[src/rtl/pdp_wdma_pack_if.sv]
// pdp_wdma_pack_if: element stream in (pdp_dp2wdma) and packed DMA write request out
interface pdp_wdma_pack_if #(parameter int PACK_NUM = 8);
  logic                  pdp_dp2wdma_valid;
  logic                  pdp_dp2wdma_ready;
  logic [7:0]            pdp_dp2wdma_pd;
  logic                  dma_wr_req_valid;
  logic                  dma_wr_req_ready;
  logic [31:0]           dma_wr_req_addr;
  logic [PACK_NUM*8-1:0] dma_wr_req_data;
  logic [PACK_NUM-1:0]   dma_wr_req_mask;
  logic                  dma_wr_req_last;
  modport slave (
    input  pdp_dp2wdma_valid, pdp_dp2wdma_pd, dma_wr_req_ready,
    output pdp_dp2wdma_ready, dma_wr_req_valid, dma_wr_req_addr, dma_wr_req_data,
           dma_wr_req_mask, dma_wr_req_last
  );
  modport master (
    output pdp_dp2wdma_valid, pdp_dp2wdma_pd, dma_wr_req_ready,
    input  pdp_dp2wdma_ready, dma_wr_req_valid, dma_wr_req_addr, dma_wr_req_data,
           dma_wr_req_mask, dma_wr_req_last
  );
endinterface

[src/rtl/pdp_wdma_pack.sv]
// pdp_wdma_pack: packs PDP output bytes into PACK_NUM-byte DMA write words with stride-based addressing
module pdp_wdma_pack #(
  parameter int PACK_NUM = 8
) (
  input  logic           nvdla_core_clk,
  input  logic           nvdla_core_rst,
  input  logic           reg2dp_op_en,
  input  logic [12:0]    reg2dp_cube_out_width,
  input  logic [12:0]    reg2dp_cube_out_height,
  input  logic [12:0]    reg2dp_cube_out_channel,
  input  logic [31:0]    reg2dp_dst_base_addr,
  input  logic [31:0]    reg2dp_dst_line_stride,
  input  logic [31:0]    reg2dp_dst_surface_stride,
  pdp_wdma_pack_if.slave bus,
  output logic           wdma_busy,
  output logic           wdma_done
);
  localparam int LG = $clog2(PACK_NUM);
  localparam logic [31:0] AM = ~(32'(PACK_NUM) - 32'd1);
  typedef enum logic [1:0] {IDLE, RUN, DRAIN, DONE} state_t;
  state_t state;
  logic [12:0] w, h, cm, x, y, c;
  logic [31:0] ls, ss, line_base, surf_base;
  logic [PACK_NUM*8-1:0] pack_data, nxt_data;
  logic [PACK_NUM-1:0] pack_mask, nxt_mask;
  logic [LG-1:0] lane;
  logic ready, accept, eol, last_elem, close;
  always_comb begin
    lane      = x[LG-1:0];
    ready     = state == RUN && (!bus.dma_wr_req_valid || bus.dma_wr_req_ready);
    accept    = ready && bus.pdp_dp2wdma_valid;
    eol       = x == w;
    last_elem = eol && y == h && c == cm;
    close     = accept && (eol || &lane);
    nxt_data  = pack_data | ((PACK_NUM*8)'(bus.pdp_dp2wdma_pd) << {lane, 3'b000});
    nxt_mask  = pack_mask | (PACK_NUM'(1) << lane);
  end
  assign bus.pdp_dp2wdma_ready = ready;
  always_ff @(posedge nvdla_core_clk or posedge nvdla_core_rst) begin
    if (nvdla_core_rst) begin
      state                <= IDLE;
      wdma_busy            <= 1'b0;
      wdma_done            <= 1'b0;
      {w, h, cm, x, y, c}  <= '0;
      {ls, ss}             <= '0;
      line_base            <= '0;
      surf_base            <= '0;
      pack_data            <= '0;
      pack_mask            <= '0;
      bus.dma_wr_req_valid <= 1'b0;
      bus.dma_wr_req_addr  <= '0;
      bus.dma_wr_req_data  <= '0;
      bus.dma_wr_req_mask  <= '0;
      bus.dma_wr_req_last  <= 1'b0;
    end else begin
      case (state)
        IDLE: if (reg2dp_op_en) begin
          state     <= RUN;
          wdma_busy <= 1'b1;
          w         <= reg2dp_cube_out_width;
          h         <= reg2dp_cube_out_height;
          cm        <= reg2dp_cube_out_channel;
          ls        <= reg2dp_dst_line_stride & AM;
          ss        <= reg2dp_dst_surface_stride & AM;
          line_base <= reg2dp_dst_base_addr & AM;
          surf_base <= reg2dp_dst_base_addr & AM;
          {x, y, c} <= '0;
          pack_data <= '0;
          pack_mask <= '0;
        end
        RUN: if (accept && last_elem) state <= DRAIN;
        DRAIN: if (bus.dma_wr_req_ready) begin
          state     <= DONE;
          wdma_busy <= 1'b0;
          wdma_done <= 1'b1;
        end
        DONE: begin
          state     <= IDLE;
          wdma_done <= 1'b0;
        end
      endcase
      if (bus.dma_wr_req_ready) bus.dma_wr_req_valid <= 1'b0;
      if (accept) begin
        pack_data <= close ? '0 : nxt_data;
        pack_mask <= close ? '0 : nxt_mask;
        if (eol) begin
          x <= '0;
          if (y < h) begin
            y         <= y + 13'd1;
            line_base <= line_base + ls;
          end else begin
            y         <= '0;
            c         <= c + 13'd1;
            surf_base <= surf_base + ss;
            line_base <= surf_base + ss;
          end
        end else x <= x + 13'd1;
        // A closing element loads the output slot; ready guarantees it is free or leaving
        if (close) begin
          bus.dma_wr_req_valid <= 1'b1;
          bus.dma_wr_req_addr  <= line_base + (32'(x) & AM);
          bus.dma_wr_req_data  <= nxt_data;
          bus.dma_wr_req_mask  <= nxt_mask;
          bus.dma_wr_req_last  <= last_elem;
        end
      end
    end
  end
endmodule

[src/flat_wrapper.sv]
// flat-port wrapper written by rule: the top's interface ports become plain ports
module pdp_wdma_pack_flat 
#(
  parameter int PACK_NUM = 8
)
  (nvdla_core_clk, nvdla_core_rst, reg2dp_op_en, reg2dp_cube_out_width, reg2dp_cube_out_height, reg2dp_cube_out_channel, reg2dp_dst_base_addr, reg2dp_dst_line_stride, reg2dp_dst_surface_stride, wdma_busy, wdma_done, bus_pdp_dp2wdma_valid, bus_pdp_dp2wdma_pd, bus_dma_wr_req_ready, bus_pdp_dp2wdma_ready, bus_dma_wr_req_valid, bus_dma_wr_req_addr, bus_dma_wr_req_data, bus_dma_wr_req_mask, bus_dma_wr_req_last);
  pdp_wdma_pack_if #(.PACK_NUM(PACK_NUM)) bus_i ();
  input  logic nvdla_core_clk;
  input  logic nvdla_core_rst;
  input  logic reg2dp_op_en;
  input  logic [12:0] reg2dp_cube_out_width;
  input  logic [12:0] reg2dp_cube_out_height;
  input  logic [12:0] reg2dp_cube_out_channel;
  input  logic [31:0] reg2dp_dst_base_addr;
  input  logic [31:0] reg2dp_dst_line_stride;
  input  logic [31:0] reg2dp_dst_surface_stride;
  output logic wdma_busy;
  output logic wdma_done;
  input wire logic [$bits(bus_i.pdp_dp2wdma_valid)-1:0] bus_pdp_dp2wdma_valid;
  input wire logic [$bits(bus_i.pdp_dp2wdma_pd)-1:0] bus_pdp_dp2wdma_pd;
  input wire logic [$bits(bus_i.dma_wr_req_ready)-1:0] bus_dma_wr_req_ready;
  output wire logic [$bits(bus_i.pdp_dp2wdma_ready)-1:0] bus_pdp_dp2wdma_ready;
  output wire logic [$bits(bus_i.dma_wr_req_valid)-1:0] bus_dma_wr_req_valid;
  output wire logic [$bits(bus_i.dma_wr_req_addr)-1:0] bus_dma_wr_req_addr;
  output wire logic [$bits(bus_i.dma_wr_req_data)-1:0] bus_dma_wr_req_data;
  output wire logic [$bits(bus_i.dma_wr_req_mask)-1:0] bus_dma_wr_req_mask;
  output wire logic [$bits(bus_i.dma_wr_req_last)-1:0] bus_dma_wr_req_last;
  assign bus_i.pdp_dp2wdma_valid = bus_pdp_dp2wdma_valid;
  assign bus_i.pdp_dp2wdma_pd = bus_pdp_dp2wdma_pd;
  assign bus_i.dma_wr_req_ready = bus_dma_wr_req_ready;
  assign bus_pdp_dp2wdma_ready = bus_i.pdp_dp2wdma_ready;
  assign bus_dma_wr_req_valid = bus_i.dma_wr_req_valid;
  assign bus_dma_wr_req_addr = bus_i.dma_wr_req_addr;
  assign bus_dma_wr_req_data = bus_i.dma_wr_req_data;
  assign bus_dma_wr_req_mask = bus_i.dma_wr_req_mask;
  assign bus_dma_wr_req_last = bus_i.dma_wr_req_last;
  pdp_wdma_pack #(.PACK_NUM(PACK_NUM)) u_core (.nvdla_core_clk(nvdla_core_clk), .nvdla_core_rst(nvdla_core_rst), .reg2dp_op_en(reg2dp_op_en), .reg2dp_cube_out_width(reg2dp_cube_out_width), .reg2dp_cube_out_height(reg2dp_cube_out_height), .reg2dp_cube_out_channel(reg2dp_cube_out_channel), .reg2dp_dst_base_addr(reg2dp_dst_base_addr), .reg2dp_dst_line_stride(reg2dp_dst_line_stride), .reg2dp_dst_surface_stride(reg2dp_dst_surface_stride), .bus(bus_i), .wdma_busy(wdma_busy), .wdma_done(wdma_done));
endmodule
[config.mk]
export PLATFORM = ihp-sg13g2
export DESIGN_NAME = pdp_wdma_pack_flat
export DESIGN_NICKNAME = d
export VERILOG_FILES = /design/src/rtl/pdp_wdma_pack_if.sv /design/src/rtl/pdp_wdma_pack.sv /design/src/flat_wrapper.sv
export SDC_FILE = /design/constraint.sdc
export NUM_CORES = 1
export LEC_CHECK = 0
export CAP_MARGIN = 20
export CELL_PAD_IN_SITES_DETAIL_PLACEMENT = 0
export CELL_PAD_IN_SITES_GLOBAL_PLACEMENT = 1
export CORE_MARGIN = 20
export CORE_UTILIZATION = 51
export CTS_CLUSTER_DIAMETER = 60
export DETAILED_ROUTE_END_ITERATION = 8
export DONT_BUFFER_PORTS = 1
export GPL_TIMING_DRIVEN = 0
export PLACE_DENSITY_LB_ADDON = 0.1
export SYNTH_ARGS = -nofsm -noshare
export SYNTH_HDL_FRONTEND = slang
export SYNTH_SLANG_ARGS = --single-unit
[constraint.sdc]
create_clock -name nvdla_core_clk -period 11.59 [get_ports nvdla_core_clk]
set_input_delay 2.8975 -clock nvdla_core_clk [delete_from_list [all_inputs] [get_ports nvdla_core_clk]]
set_output_delay 2.8975 -clock nvdla_core_clk [all_outputs]
set_load 0.01 [all_outputs]
=== Word level (Yosys, flattened, before mapping) ===
Cells that the tools add are included.

* Register bits: 382
* Input port bits: 148
* Output and inout bits: 109
* Word-level logic and storage cells: 105

* Add/subtract/negate cells: 6
* Magnitude comparators: 1
* Eq/ne operators: 9
* Shift operators: 2
* Mux-type cells: 44
* Bitwise logic cells: 2
* Reductions and logical operators: 21

{| class="wikitable"
|+ Operator list
! kind !! number
|-
| $mux 32 || 10
|-
| $mux 64 || 4
|-
| $mux 13 || 14
|-
| $add 32x32->32 || 2
|-
| $or 64x64->64 || 1
|-
| $shl 8x6->64 || 1
|-
| $add 13x1->13 const B || 3
|-
| $eq 13x13->1 || 3
|-
| $add 32x13->32 || 1
|-
| $mux 8 || 4
|-
| $lt 13x13->1 || 1
|-
| $reduce_and 3->1 || 3
|-
| $or 8x8->8 || 1
|-
| $pmux 2 s4 || 1
|-
| $reduce_and 2->1 || 4
|-
| $reduce_bool 2->1 || 4
|-
| $shl 1x3->8 const A || 1
|-
| $logic_and 1x1->1 || 6
|-
| $mux 1 || 6
|-
| $mux 2 || 3
|-
| $ne 2x2->1 const B || 3
|-
| $eq 2x2->1 const B || 2
|-
| $pmux 1 s2 || 2
|-
| $eq 2x1->1 const B || 1
|-
| 3 further kinds || 4
|}

=== Longest topological paths before layout ===
Gate-level depths: netlist (run 1).

* Depth in word-level cells: 7
* Mapped depth: 16
* Gate-level depth less buffers: 12

=== Worst setup path before layout (run 1) ===
OpenSTA, ideal clock, no wires.

* Path kind: input-to-output
* Start point: input bus_dma_wr_req_ready
* End point: output bus_pdp_dp2wdma_ready
* Arrival: 3114 ps
* Required time: 8693 ps
* Slack: 5578 ps
* Cell stages on the path: 2
* Buffers on the path: 0
* Cell sequence: nor2b_1 nor3_1

* Longest elaborated chain between the ends: 2

{| class="wikitable"
|+ Ends and longest elaborated chain
! element !! RTL line !! RTL
|-
| start: declaration || flat_wrapper.sv:21 || <nowiki>input wire logic [$bits(bus_i.dma_wr_req_ready)-1:0] bus_dma_wr_req_ready;</nowiki>
|-
| $logic_or 1x1->1 || pdp_wdma_pack.sv:30 || <nowiki>ready = state == RUN && (!bus.dma_wr_req_valid || bus.dma_wr_req_ready);</nowiki>
|-
| $logic_and 1x1->1 || pdp_wdma_pack.sv:30 ||
|-
| end: declaration || flat_wrapper.sv:22 || <nowiki>output wire logic [$bits(bus_i.pdp_dp2wdma_ready)-1:0] bus_pdp_dp2wdma_ready;</nowiki>
|}

Every way passes these cells.

=== Final worst setup path (run 1) ===
Same ends and word-level chain as after synthesis.

==> summary.log, run 1 <==
qor: critical_path.timing.critical_path.slowest_cell_delay 0.39 ns
qor: die.core_region_area 75100 um2
qor: clock_tree.clock_path_buffers 3
qor: layout.final_nets 2797
qor: clock_tree.postCtsSetupRepairBufs 0
qor: detailed_routing.detailed_router_s_first_iteration_violation_count 1047
qor: clock_tree.worst_skew_pair.late_latency 0.36 ns
qor: die.die_h 316 um
qor: die.placementRows 72
qor: critical_path.rr_worst_depth 18
qor: critical_path.setup.worst_path.class in -> out
qor: clock_tree.cts.reportedPaths.clkPinSlew 0.03 ns
qor: sta.final.min_clock_period 6.22 ns
qor: power.report.power.total 5.96 mW
qor: critical_path.crit_path_start_kind input port
qor: clock_tree.h_tree_level_count 3
qor: sta.period_share 53.7%
qor: sta.post-route-worst-setup-slack 5.37 ns
qor: outcome.run_status complete, no violations
qor: logic_synthesis.ys_seq_elements 382
qor: critical_path.worst-r2r-setup-slack 8.68 ns
qor: power.vdd_drop_max 5.56 mV
qor: global_routing.globalRouteOverflowTotal 0
qor: logic_synthesis.synth_area_leaders dfrbpq_1 48%, a21oi_1 6.0%, mux2_1 5.2%
qor: layout.fillCellCount 3991
qor: die.die_area 100000 um2
qor: die.start_util 51.9%
qor: global_routing.grt_use_total 12.8%
qor: die.num_io_pins 257
qor: critical_path.critical-path-top-delay-family simple AND/OR/NAND/NOR gates
qor: detailed_routing.via_per_inst 6.75
qor: global_routing.first_pass_grt_wire_length 143 mm
qor: logic_synthesis.synthDistinctLibCells 41
qor: logic_synthesis.seq_area_frac_synth 48.0%
qor: sta.max_freq 161 MHz
qor: clock_tree.cts_buffers 65
qor: die.fp.dieW 316 um
qor: clock_tree.tritoncts done
qor: critical_path.crit_required 8.69 ns
qor: placed_design.dpl.cell_count 2581
qor: power.leakagePower 2250 nW
qor: layout.syn2layout_area_growth 11.4%
qor: detailed_routing.remaining_drc_errors 0
qor: critical_path.timing.rr.end u_core.y[8]$_DFF_PP0_
qor: critical_path.critical_path.endpoint_type output port
qor: sta.timing.clock.skew 0.0152 ns
qor: placed_design.routabilityCongestion 0.511
qor: global_routing.grt_max_degree 11
qor: logic_synthesis.synthDominantAreaCellType dfrbpq_1
qor: layout.antenna_cells_inserted 0
qor: layout.finish.cell_count_without_fillers 2673
qor: layout.drive_gt1_share 8.16%
qor: critical_path.critical_path.n_buffers_inverters 0
qor: logic_synthesis.post-synth-top-area-fraction 48.0%
qor: min_path.endpoint_with_the_worst_hold_slack u_core.pack_data[59]$_DFFE_PP0P_
qor: min_path.worst_hold_startpoint u_core.pack_data[59]$_DFFE_PP0P_
qor: critical_path.crit_slowest_cell nor3_1
qor: detailed_routing.metal3WireLength 48.4 mm
qor: logic_synthesis.synth_nets 2540
qor: critical_path.critical_path.cell_chain nor2b_1, nor3_1
qor: sta.rsz0062_at_grt no
qor: die.tap_cells 0
qor: global_routing.antenna_found_initial 0
qor: sta.worstMarginPinSlew 0.498 ns
qor: detailed_routing.dr_total_vias 18047
qor: min_path.worst_hold_path.num_cells 1
qor: global_routing.vias_in_the_first_global_route 17871
qor: clock_tree.cts-resized-gates 0
qor: sta.report.final.setup_viol 0
qor: sta.worst_hold_slack 0.270 ns
qor: power.power_per_standard_cell_area 137 nW/um2
qor: placed_design.dp_hpwl 79.2 mm
qor: clock_tree.postCtsHoldBufs 0
qor: detailed_routing.routed_wire_per_std_cell 37.3 um
qor: detailed_routing.metal4RoutedLength 4.16 mm
qor: critical_path.regToRegStartpoint u_core.y[0]$_DFF_PP0_
qor: sta.report.final.hold_viol_count 0
qor: logic_synthesis.avg_cell_area_syn 16.3 um2
qor: sta.worst_slew_margin_relative_to_its_limit 80.2%
qor: logic_synthesis.syn-cell-area 39000 um2
qor: detailed_routing.wl 99.8 mm
qor: detailed_routing.route.antenna.remaining_nets 0
qor: sta.final_max_slew_viol_count 0
qor: detailed_routing.drtPass1Iterations 5
qor: critical_path.cp_max_fo 3
qor: layout.multi_input_area 16600 um2
qor: run.max_cap_violations 0
qor: placed_design.post-place-ws 5.35 ns
qor: clock_tree.clock_sinks 382
qor: layout.sequential_cell_area_in_the_final_layout 18700 um2
qor: clock_tree.cts_root_buf buf_8
qor: detailed_routing.metal2Wirelength 47.3 mm
qor: sta.drv_fanout 0
qor: logic_synthesis.syn-instance-count 2392
qor: min_path.holdCritPathClass reg -> reg
qor: placed_design.port_buffers 0
qor: critical_path.worst_ep_arrival_time 3.32 ns
qor: logic_synthesis.synth-warning-count 1
[layout by cell type (no fill, tap or decap), types with 45 or more instances in the layout]
master / netlist / routed
buf_16: 3 / 61
nand3_1: 59 / 59
a21oi_1: 258 / 258
xor2_1: 58 / 58
a22oi_1: 84 / 84
buf_1: 185 / 375
nand2_1: 135 / 135
dfrbpq_1: 382 / 382
and2_1: 63 / 63
o21ai_1: 188 / 188
inv_1: 140 / 145
mux2_1: 111 / 111
xnor2_1: 121 / 121
nor3_1: 45 / 45
nor2_1: 206 / 206
buf_2: 52 / 52
[per-layer routing]
layer / share of wire, % / up-vias / track usage (%)
Metal3: 48 / 559 / 22.2
Metal4: 4.2 / 2 / 0.285
Metal5: 0.0020 / - / 0
Metal1: - / 8903 / -
Metal2: 47 / 8583 / 29.2
[logic make-up (layout without fill, tap and decap cells)]
logic type,Yosys count,count (layout),synth area share (%)
simple gates,676,676,15.0
compound gates,616,616,15.8
buf+inv,427,708,9.37
flops,382,382,48.0
xor+xnor,179,179,6.67
mux,112,112,5.22
[worst max-delay path by stage]
stage	from	end	cells after the start
2_1_floorplan	nvdla_core_rst	u_core.bus.dma_wr_req_addr[0]$_DFFE_PP0P_	1
3_3_place_gp	nvdla_core_rst	u_core.bus.dma_wr_req_addr[15]$_DFFE_PP0P_	1
3_5_place_dp	bus_dma_wr_req_ready	bus_pdp_dp2wdma_ready	2
4_1_cts	bus_dma_wr_req_ready	bus_pdp_dp2wdma_ready	2
5_1_grt	bus_dma_wr_req_ready	bus_pdp_dp2wdma_ready	2
6_report	bus_dma_wr_req_ready	bus_pdp_dp2wdma_ready	2
[power breakdown]
part	switching, mW	total, mW	internal (mW)
combinational	1.10	2.00	0.895
clock	0.428	1.24	0.807
sequential	0.240	2.72	2.48
[per-stage QoR]
step	instance area, um2	utilization, %	setup TNS (ns)
2_1_floorplan	39000	-	0
3_3_place_gp	39000	51.9	-179.35
3_5_place_dp	40300	53.7	0
4_1_cts	43400	57.8	0
5_1_grt	43400	57.8	0
6_report	43400	57.8	0
[synthesized netlist by cell type, drive strengths merged]
cell,n
xnor2,121
nor3,49
nor2,209
or4,5
nor2b,21
nand3,59
xor2,58
nand4,18
inv,141
or2,28
o21ai,188
and3,7
dfrbpq,382
mux2,112
a21oi,266
nand3b,9
and4,6
and2,65
nor4,27
buf,286
or3,6
a22oi,84
nand2,138
a221oi,43
nand2b,29
a21o,35
[sequential cells by signal (all words and copies together) (netlist names), 29 cells and up]
signal	count
u_core.bus.dma_wr_req_data	64
u_core.ss	29
u_core.ls	29
u_core.bus.dma_wr_req_addr	32
u_core.line_base	32
u_core.surf_base	32
u_core.pack_data	64
[layout make-up]
class / count / share of cell area (%)
repair buffers: 190 / 3.17
multi-input cells: 1583 / 38.3
plain buffers: 286 / 6.63
clock buffers: 70 / 6.71
flip-flops and latches: 382 / 43.1
inverters: 141 / 1.77
clock inverters: 21 / 0.372
[worst register-to-register path: stages (launching register included)]
cell      delay, ns
dfrbpq_1       0.16
buf_2          0.11
nand2b_1       0.11
o21ai_1        0.10
a221oi_1       0.10
o21ai_1        0.14
a21oi_1        0.11
nor4_1         0.18
nor3_1         0.08
buf_1          0.17
buf_2          0.14
buf_1          0.24
nor2_1         0.15
buf_8          0.11
buf_1          0.30
buf_8          0.18
buf_1          0.22
nand2_1        0.10
o21ai_1        0.10
Power figures use the tool's default switching activity.
==> run 2, diff against run 1 <==
clock period = 6.1 ns   (was 11.59 ns; I/O delays follow)
==> run 2 against run 1 <==
Net effect:
- worst hold slack gained 0.0020 ns
- sequential power grew 90%
- critical path depth grew 11
- routed wire length grew 0.40%
- final area is essentially flat
- flip-flop and latch count is the same
- non-clock buffer count shrank 1
- die area is the same
- first-iteration DRC count grew 7.0%
- clock power grew 91%
- critical path type is now in -> reg
- critical endpoint is now u_core.y[8]$_DFF_PP0_
- highest routed layer is now Metal4
==> summary.log, run 2 (synthesis results as in run 1) <==
qor: die.core_region_area 75100 um2 [unchanged]
qor: layout.layout_commonest_cell dfrbpq_1 [unchanged]
qor: layout.final_cell_mix 382 x dfrbpq_1, 374 x buf_1, 258 x a21oi_1 [was 382 x dfrbpq_1, 375 x buf_1, 258 x a21oi_1]
qor: critical_path.crit_required 6.34 ns [was 8.69 ns]
qor: layout.antenna_cells_inserted 0 [unchanged]
qor: detailed_routing.wl 100 mm [was 99.8 mm]
qor: min_path.holdCritPathClass reg -> reg [unchanged]
qor: sta.max_freq 287 MHz
qor: placed_design.port_buffers 0 [unchanged]
qor: global_routing.antenna_found_initial 0 [unchanged]
qor: detailed_routing.dr_total_vias 17975 [was 18047]
qor: clock_tree.clock_path_buffers 3 [unchanged]
qor: global_routing.grt_use_total 12.8% [about the same]
qor: detailed_routing.route.antenna.remaining_nets 0 [unchanged]
qor: clock_tree.cts-resized-gates 0 [unchanged]
qor: critical_path.worstSetupEndpoint u_core.y[8]$_DFF_PP0_ [was bus_pdp_dp2wdma_ready]
qor: global_routing.vias_in_the_first_global_route 17680 [was 17871]
qor: layout.drive_gt1_share 8.12% [was 8.16%]
qor: placed_design.dp_hpwl 79.1 mm [was 79.2 mm]
qor: clock_tree.cts.reportedPaths.clkPinSlew 0.03 ns [about the same]
qor: placed_design.routabilityCongestion 0.512 [was 0.511]
qor: clock_tree.clock_sinks 382 [unchanged]
qor: layout.final_nets 2796 [was 2797]
qor: die.fp.dieW 316 um [unchanged]
qor: global_routing.globalRouteOverflowTotal 0 [unchanged]
qor: critical_path.cp_max_fo 8 [was 3]
qor: clock_tree.postCtsSetupRepairBufs 0 [unchanged]
qor: sta.report.final.hold_viol_count 0 [unchanged]
qor: detailed_routing.routed_wire_per_std_cell 37.5 um [was 37.3 um]
qor: critical_path.timing.rr.end u_core.y[8]$_DFF_PP0_ [unchanged]
qor: clock_tree.worst_skew_pair.late_latency 0.37 ns [was 0.36 ns]
qor: critical_path.regToRegStartpoint u_core.y[0]$_DFF_PP0_ [unchanged]
qor: global_routing.first_pass_grt_wire_length 143 mm [about the same]
qor: detailed_routing.drtPass1Iterations 5 [unchanged]
qor: power.leakagePower 2270 nW [was 2250 nW]
qor: critical_path.worst_ep_arrival_time 3.72 ns [was 3.32 ns]
qor: detailed_routing.detailed_router_s_first_iteration_violation_count 1120 [was 1047]
qor: die.die_h 316 um [unchanged]
qor: critical_path.setup.worst_path.class in -> reg [was in -> out]
qor: critical_path.rr_worst_depth 18 [unchanged]
qor: layout.syn2layout_area_growth 11.5% [was 11.4%]
qor: sta.worstMarginPinSlew 0.492 ns [was 0.498 ns]
qor: power.report.power.total 11.3 mW [was 5.96 mW]
qor: global_routing.grt_max_degree 11 [unchanged]
qor: outcome.run_status complete, no violations [unchanged]
qor: critical_path.critical_path.endpoint_type register [was output port]
qor: die.num_io_pins 257 [unchanged]
qor: clock_tree.h_tree_level_count 3 [unchanged]
qor: power.vdd_drop_max 3.50 mV [was 5.56 mV]
qor: layout.finish.cell_count_without_fillers 2671 [was 2673]
qor: layout.registers_with_the_highest_flip_flop_counts u_core.bus.dma_wr_req_data: 64 flops, u_core.pack_data: 64 flops [unchanged]
qor: die.start_util 51.9% [unchanged]
qor: detailed_routing.remaining_drc_errors 0 [unchanged]
qor: power.power_per_standard_cell_area 261 nW/um2 [was 137 nW/um2]
qor: die.tap_cells 0 [unchanged]
qor: clock_tree.postCtsHoldBufs 0 [unchanged]
qor: sta.worst_slew_margin_relative_to_its_limit 80.4% [was 80.2%]
qor: critical_path.crit_path_start_kind input port [unchanged]
qor: sta.final.min_clock_period 3.49 ns
qor: detailed_routing.via_per_inst 6.73 [was 6.75]
qor: critical_path.startpoint bus_dma_wr_req_ready [unchanged]
qor: sta.rsz0062_at_grt no [unchanged]
qor: die.placementRows 72 [unchanged]
qor: sta.timing.clock.skew 0.0170 ns [was 0.0152 ns]
qor: clock_tree.tritoncts done [unchanged]
qor: sta.period_share 57.2%
qor: clock_tree.cts_root_buf buf_8 [unchanged]
qor: layout.fillCellCount 3935 [was 3991]
qor: critical_path.worst-r2r-setup-slack 3.18 ns [was 8.68 ns]
qor: sta.final_max_slew_viol_count 0 [unchanged]
qor: placed_design.dpl.cell_count 2580 [was 2581]
qor: sta.report.final.setup_viol 0 [unchanged]
qor: sta.timing.setup.tns 0 ns [unchanged]
qor: run.max_cap_violations 0 [unchanged]
qor: sta.drv_fanout 0 [unchanged]
qor: clock_tree.cts_buffers 65 [unchanged]
qor: die.die_area 100000 um2 [unchanged]
## run 2: stage by stage
step,hold WS (ns),util [%],worst slack (ns),instance area (um2)
after CTS,0.272,57.8,2.58,43400
after global placement,0.264,51.9,-0.392,39000
after floorplan,0.254,-,1.13,39000
final,0.272,57.8,2.61,43400
after global routing,0.284,57.8,2.46,43400
after detailed placement,0.265,53.7,2.21,40300
## run 2: final cells by class
class,count,area [um2],share of cell area [%]
Clock buffer,72,2960,6.82
Buffer,286,2880,6.63
Sequential cell,382,18700,43.1
Clock inverter,18,138,0.317
Timing Repair Buffer,189,1370,3.16
Inverter,141,771,1.77
Multi-Input combinational cell,1583,16600,38.2
## run 2: critical path: stages
cell and delay [ns]:
nor2b_1 0.03, nor3_1 0.39, nand2_1 0.24, nor2_1 0.10, buf_4 0.16, inv_1 0.12
nor2_1 0.12, buf_8 0.11, buf_1 0.32, buf_8 0.18, buf_1 0.22, nand2_1 0.10
o21ai_1 0.10
## run 2: power breakdown
part	switching [mW]	total (mW)	internal [mW]
sequential	0.460	5.18	4.72
clock	0.818	2.37	1.55
combinational	2.10	3.80	1.70
total	3.37	11.3	7.97
## run 2: how the worst min path moves through the flow
stage                                           from                               end  cells past startpoint
global placement    u_core.pack_data[61]$_DFFE_PP0P_  u_core.pack_data[61]$_DFFE_PP0P_                      1
finish              u_core.pack_data[63]$_DFFE_PP0P_  u_core.pack_data[63]$_DFFE_PP0P_                      1
CTS                 u_core.pack_data[60]$_DFFE_PP0P_  u_core.pack_data[60]$_DFFE_PP0P_                      1
floorplan           u_core.pack_data[56]$_DFFE_PP0P_  u_core.pack_data[56]$_DFFE_PP0P_                      1
detailed placement   u_core.pack_mask[7]$_DFFE_PP0P_   u_core.pack_mask[7]$_DFFE_PP0P_                      1
global route         u_core.pack_mask[7]$_DFFE_PP0P_   u_core.pack_mask[7]$_DFFE_PP0P_                      1
## run 2: layer usage
metal	wire length [um]	track usage [%]	part of all wire, %	vias up
Metal1	-	-	-	8919
Metal2	48900	29.9	49	8584
Metal3	47600	22.0	48	472
Metal4	3700	0.153	3.7	0
Metal5	0	0	0	-
==> run 3, diff against run 2 <==
ABC_AREA = 1   (was unset)
CORE_UTILIZATION = 50   (was 51)
clock period = 3.5 ns   (was 6.1 ns; I/O delays follow)
==> run 3 against run 2 <==
Net effect:
- worst setup slack got worse by 2.3 ns
- via count is 9.8% lower
- routed wire length decreased by 10%
==> summary.log, run 3 <==
qor: layout.fillCellCount 3833 [was 3935]
qor: sta.worstMarginPinSlew 0.451 ns [was 0.492 ns]
qor: clock_tree.worst_skew_pair.late_latency 0.37 ns [about the same]
qor: sta.rsz0062_at_grt no [unchanged]
qor: die.core_region_area 70700 um2 [was 75100 um2]
qor: layout.antenna_cells_inserted 0 [unchanged]
qor: detailed_routing.routed_wire_per_std_cell 35.5 um [was 37.5 um]
qor: placed_design.dp_hpwl 73.2 mm [was 79.1 mm]
qor: logic_synthesis.xor_xnor_share_of_the_synthesized_area 3.04% [was 6.67%]
qor: logic_synthesis.synth.most_common_cell nand2_1 [was dfrbpq_1]
qor: logic_synthesis.synth.mux.area_fraction 4.81% [was 5.22%]
qor: layout.final_core_util 56.4% [was 57.8%]
qor: detailed_routing.wl 90.2 mm [was 100 mm]
qor: global_routing.grt_use_total 12.3% [was 12.8%]
qor: die.tap_cells 0 [unchanged]
qor: layout.final_cell_mix 400 x nand2_1, 382 x dfrbpq_1, 261 x inv_1 [was 382 x dfrbpq_1, 374 x buf_1, 258 x a21oi_1]
qor: power.power.sequential.fraction 50.3% [was 45.6%]
qor: logic_synthesis.post-synth-top-area-fraction 52.3% [was 48.0%]
qor: die.start_util 50.6% [was 51.9%]
qor: layout.finish.instance_area 39900 um2 [was 43400 um2]
qor: sta.timing.clock.skew 0.0206 ns [was 0.0170 ns]
qor: layout.drive_gt1_share 4.87% [was 8.12%]
qor: die.num_io_pins 257 [unchanged]
qor: detailed_routing.drtPass1Iterations 5 [unchanged]
qor: placed_design.post-place-ws -0.385 ns [was 2.21 ns]
qor: clock_tree.h_tree_level_count 3 [unchanged]
qor: power.power_frac_comb 26.4% [was 33.5%]
qor: sta.final_max_slew_viol_count 0 [unchanged]
qor: sta.max_freq 313 MHz
qor: die.die_area 94600 um2 [was 100000 um2]
qor: global_routing.globalRouteOverflowTotal 0 [unchanged]
qor: detailed_routing.dr_total_vias 16209 [was 17975]
qor: sta.final.min_clock_period 3.19 ns
qor: layout.final_nets 2673 [was 2796]
qor: logic_synthesis.synth_commonest_cells 402 x nand2_1, 382 x dfrbpq_1, 257 x nor2_1 [was 382 x dfrbpq_1, 258 x a21oi_1, 206 x nor2_1]
qor: sta.report.final.setup_viol 0 [unchanged]
qor: placed_design.port_buffers 0 [unchanged]
qor: power.p_switching 4.89 mW [was 3.37 mW]
qor: logic_synthesis.synthFlopType dfrbpq_1 [unchanged]
qor: logic_synthesis.synthDominantAreaCellType dfrbpq_1 [unchanged]
qor: die.fp.dieW 308 um [was 316 um]
qor: outcome.run_status complete, no violations [unchanged]
qor: min_path.holdCritPathClass reg -> reg [unchanged]
qor: die.placementRows 70 [was 72]
qor: clock_tree.cts_buffers 62 [was 65]
qor: sta.drv_fanout 0 [unchanged]
qor: global_routing.vias_in_the_first_global_route 16301 [was 17680]
qor: critical_path.timing.critical_path.slowest_cell_delay 0.27 ns [was 0.39 ns]
qor: run.max_cap_violations 0 [unchanged]
qor: global_routing.grt_max_degree 11 [unchanged]
qor: layout.registers_with_the_highest_flip_flop_counts u_core.bus.dma_wr_req_data: 64 flops, u_core.pack_data: 64 flops [unchanged]
qor: logic_synthesis.synth_simple_gate_area_share 20.1% [was 15.0%]
qor: layout.syn2layout_area_growth 11.5% [about the same]
qor: logic_synthesis.syn-cell-area 35800 um2 [was 39000 um2]
qor: detailed_routing.remaining_drc_errors 0 [unchanged]
qor: logic_synthesis.synth_area_leaders dfrbpq_1 52%, nand2_1 8.1%, a21oi_1 5.9% [was dfrbpq_1 48%, a21oi_1 6.0%, mux2_1 5.2%]
qor: power.leakagePower 2160 nW [was 2270 nW]
qor: logic_synthesis.ys_seq_elements 382 [unchanged]
qor: power.netSwitchingFraction 27.9% [was 29.7%]
qor: critical_path.worst_ep_arrival_time 3.42 ns [was 3.72 ns]
qor: power.power_per_standard_cell_area 439 nW/um2 [was 261 nW/um2]
qor: layout.finish.cell_count_without_fillers 2545 [was 2671]
qor: placed_design.post_detailed_placement_cell_area 36900 um2 [was 40300 um2]
qor: sta.timing.setup.tns 0 ns [unchanged]
qor: clock_tree.cts_root_buf buf_8 [unchanged]
qor: global_routing.first_pass_grt_wire_length 129 mm [was 143 mm]
qor: critical_path.crit_slowest_cell buf_1 [was nor3_1]
qor: layout.multi_input_area 14500 um2 [was 16600 um2]
qor: clock_tree.tritoncts done [unchanged]
qor: layout.layout_commonest_cell nand2_1 [was dfrbpq_1]
qor: sta.post-route-worst-setup-slack 0.306 ns [was 2.61 ns]
qor: clock_tree.cts.reportedPaths.clkPinSlew 0.03 ns [about the same]
qor: critical_path.setup.worst_path.class in -> reg [unchanged]
qor: logic_synthesis.avg_cell_area_syn 15.5 um2 [was 16.3 um2]
qor: critical_path.crit_path_start_kind input port [unchanged]
qor: detailed_routing.via_per_inst 6.37 [was 6.73]
qor: critical_path.worst_path_most_repeated_cell buf_1
qor: logic_synthesis.synth-compound-area-share 12.6% [was 15.8%]
qor: logic_synthesis.synth_nets 2463 [was 2540]
qor: power.share_clk_of_total_power 23.3% [was 20.9%]
qor: logic_synthesis.seq_area_frac_synth 52.3% [was 48.0%]
qor: detailed_routing.detailed_router_s_first_iteration_violation_count 829 [was 1120]
qor: critical_path.critical_path.cell_chain nor2b_1, nor3_1, nand2_2, nor2_1, buf_1, buf_2, nor2_1, buf_1, inv_1, buf_1, nand2_2, buf_1, buf_1, nand2_1, nand3_1 [was nor2b_1, nor3_1, nand2_1, nor2_1, buf_4, inv_1, nor2_1, buf_8, buf_1, buf_8, buf_1, nand2_1, o21ai_1]
qor: clock_tree.clock_sinks 382 [unchanged]
qor: power.vdd_drop_max 12.7 mV [was 3.50 mV]
qor: detailed_routing.route.antenna.remaining_nets 0 [unchanged]
qor: sta.report.final.hold_viol_count 0 [unchanged]
qor: sta.worst_slew_margin_relative_to_its_limit 82.0% [was 80.4%]
qor: critical_path.crit_required 3.72 ns [was 6.34 ns]
qor: placed_design.routabilityCongestion 0.509 [was 0.512]
qor: clock_tree.clock_path_buffers 3 [unchanged]
qor: critical_path.cp_max_fo 8 [unchanged]
qor: sta.period_share 91.2%
qor: logic_synthesis.synth-warning-count 1 [unchanged]
qor: logic_synthesis.dominant_combinational_cell_family_by_area_after_synthesis simple AND/OR/NAND/NOR gates [was compound AO/OA/AOI/OAI gates]
qor: logic_synthesis.synthDistinctLibCells 33 [was 41]
qor: logic_synthesis.syn-instance-count 2315 [was 2392]
qor: layout.sequential_cell_area_in_the_final_layout 18700 um2 [unchanged]
qor: critical_path.critical_path.endpoint_type register [unchanged]
qor: placed_design.dpl.cell_count 2459 [was 2580]
qor: die.die_h 308 um [was 316 um]
qor: global_routing.antenna_found_initial 0 [unchanged]
qor: power.p_int 12.6 mW [was 7.97 mW]
[run 3: cell types whose count changed after synthesis, moves of 38 or more]
cell,previous run,this run
inv_1,140,253
xnor2_1,121,55
buf_2,52,5
nor2_1,206,257
a22oi_1,84,24
buf_1,185,102
nand2_1,135,402
xor2_1,58,20
and2_1,63,16
[run 3: final timing paths]
check	from	end	slack (ns)	depth (start not counted)
worst min-delay path	u_core.pack_mask[7]$_DFFE_PP0P_	u_core.pack_mask[7]$_DFFE_PP0P_	0.28	1
worst min register to register	u_core.pack_mask[7]$_DFFE_PP0P_	u_core.pack_mask[7]$_DFFE_PP0P_	0.28	1
worst max register to register	u_core.x[0]$_DFFE_PP0P_	u_core.surf_base[3]$_DFF_PP0_	0.40	17
worst max-delay path	bus_dma_wr_req_ready	u_core.surf_base[3]$_DFF_PP0_	0.31	15
max in group asynchronous	nvdla_core_rst	u_core.bus.dma_wr_req_data[33]$_DFFE_PP0P_	1.82	6
min in group asynchronous	nvdla_core_rst	u_core.pack_data[54]$_DFFE_PP0P_	1.01	3
[run 3: cell type report]
class | count | area share (%)
Inverter | 259 | 3.57
Clock inverter | 12 | 0.186
Clock buffer | 72 | 7.42
Buffer | 123 | 2.89
Timing Repair Buffer | 146 | 2.66
Multi-Input combinational cell | 1551 | 36.4
Sequential cell | 382 | 46.9
[run 3: power by group through the flow]
stage                     registers (mW)  clock network (mW)  logic (mW)
after floorplan                     8.59                   0        3.53
after global placement              8.91                   0        4.38
after detailed placement            8.89                   0        4.56
after CTS                           8.85                4.08        4.58
after global routing                8.95                4.25        5.18
final                               8.82                4.08        4.63
[run 3: cells by family (layout without fill, tap and decap cells)]
kind of cell,Yosys count,after routing
simple gates,909,909
compound gates,472,472
flops,382,382
buf+inv,382,612
mux,95,95
xor+xnor,75,75
[run 3: per-layer routing]
layer	up-vias	track usage, %	wire [um]
Metal5	-	0	23
Metal2	7652	30.1	47500
Metal1	8266	-	-
Metal4	4	0.136	2060
Metal3	287	19.9	40600
[run 3: metrics by stage]
step                hold slack (ns)  power [mW]
floorplan                     0.256        12.1
global placement              0.265        13.3
detailed placement            0.268        13.4
CTS                           0.276        17.5
global route                  0.283        18.4
finish                        0.276        17.5
[run 3: timing repair]
item,in CTS,in global routing
gates resized for setup,1,2
hold buffers,0,0
endpoints found under the setup margin,1,16
setup buffers,0,0
[run 3: critical path: cells and delay by family]
| family | cells | cell delay (ns) |
|---|---|---|
| buffers and inverters | 7 | 1.50 |
| and+or+nand+nor | 8 | 1.02 |
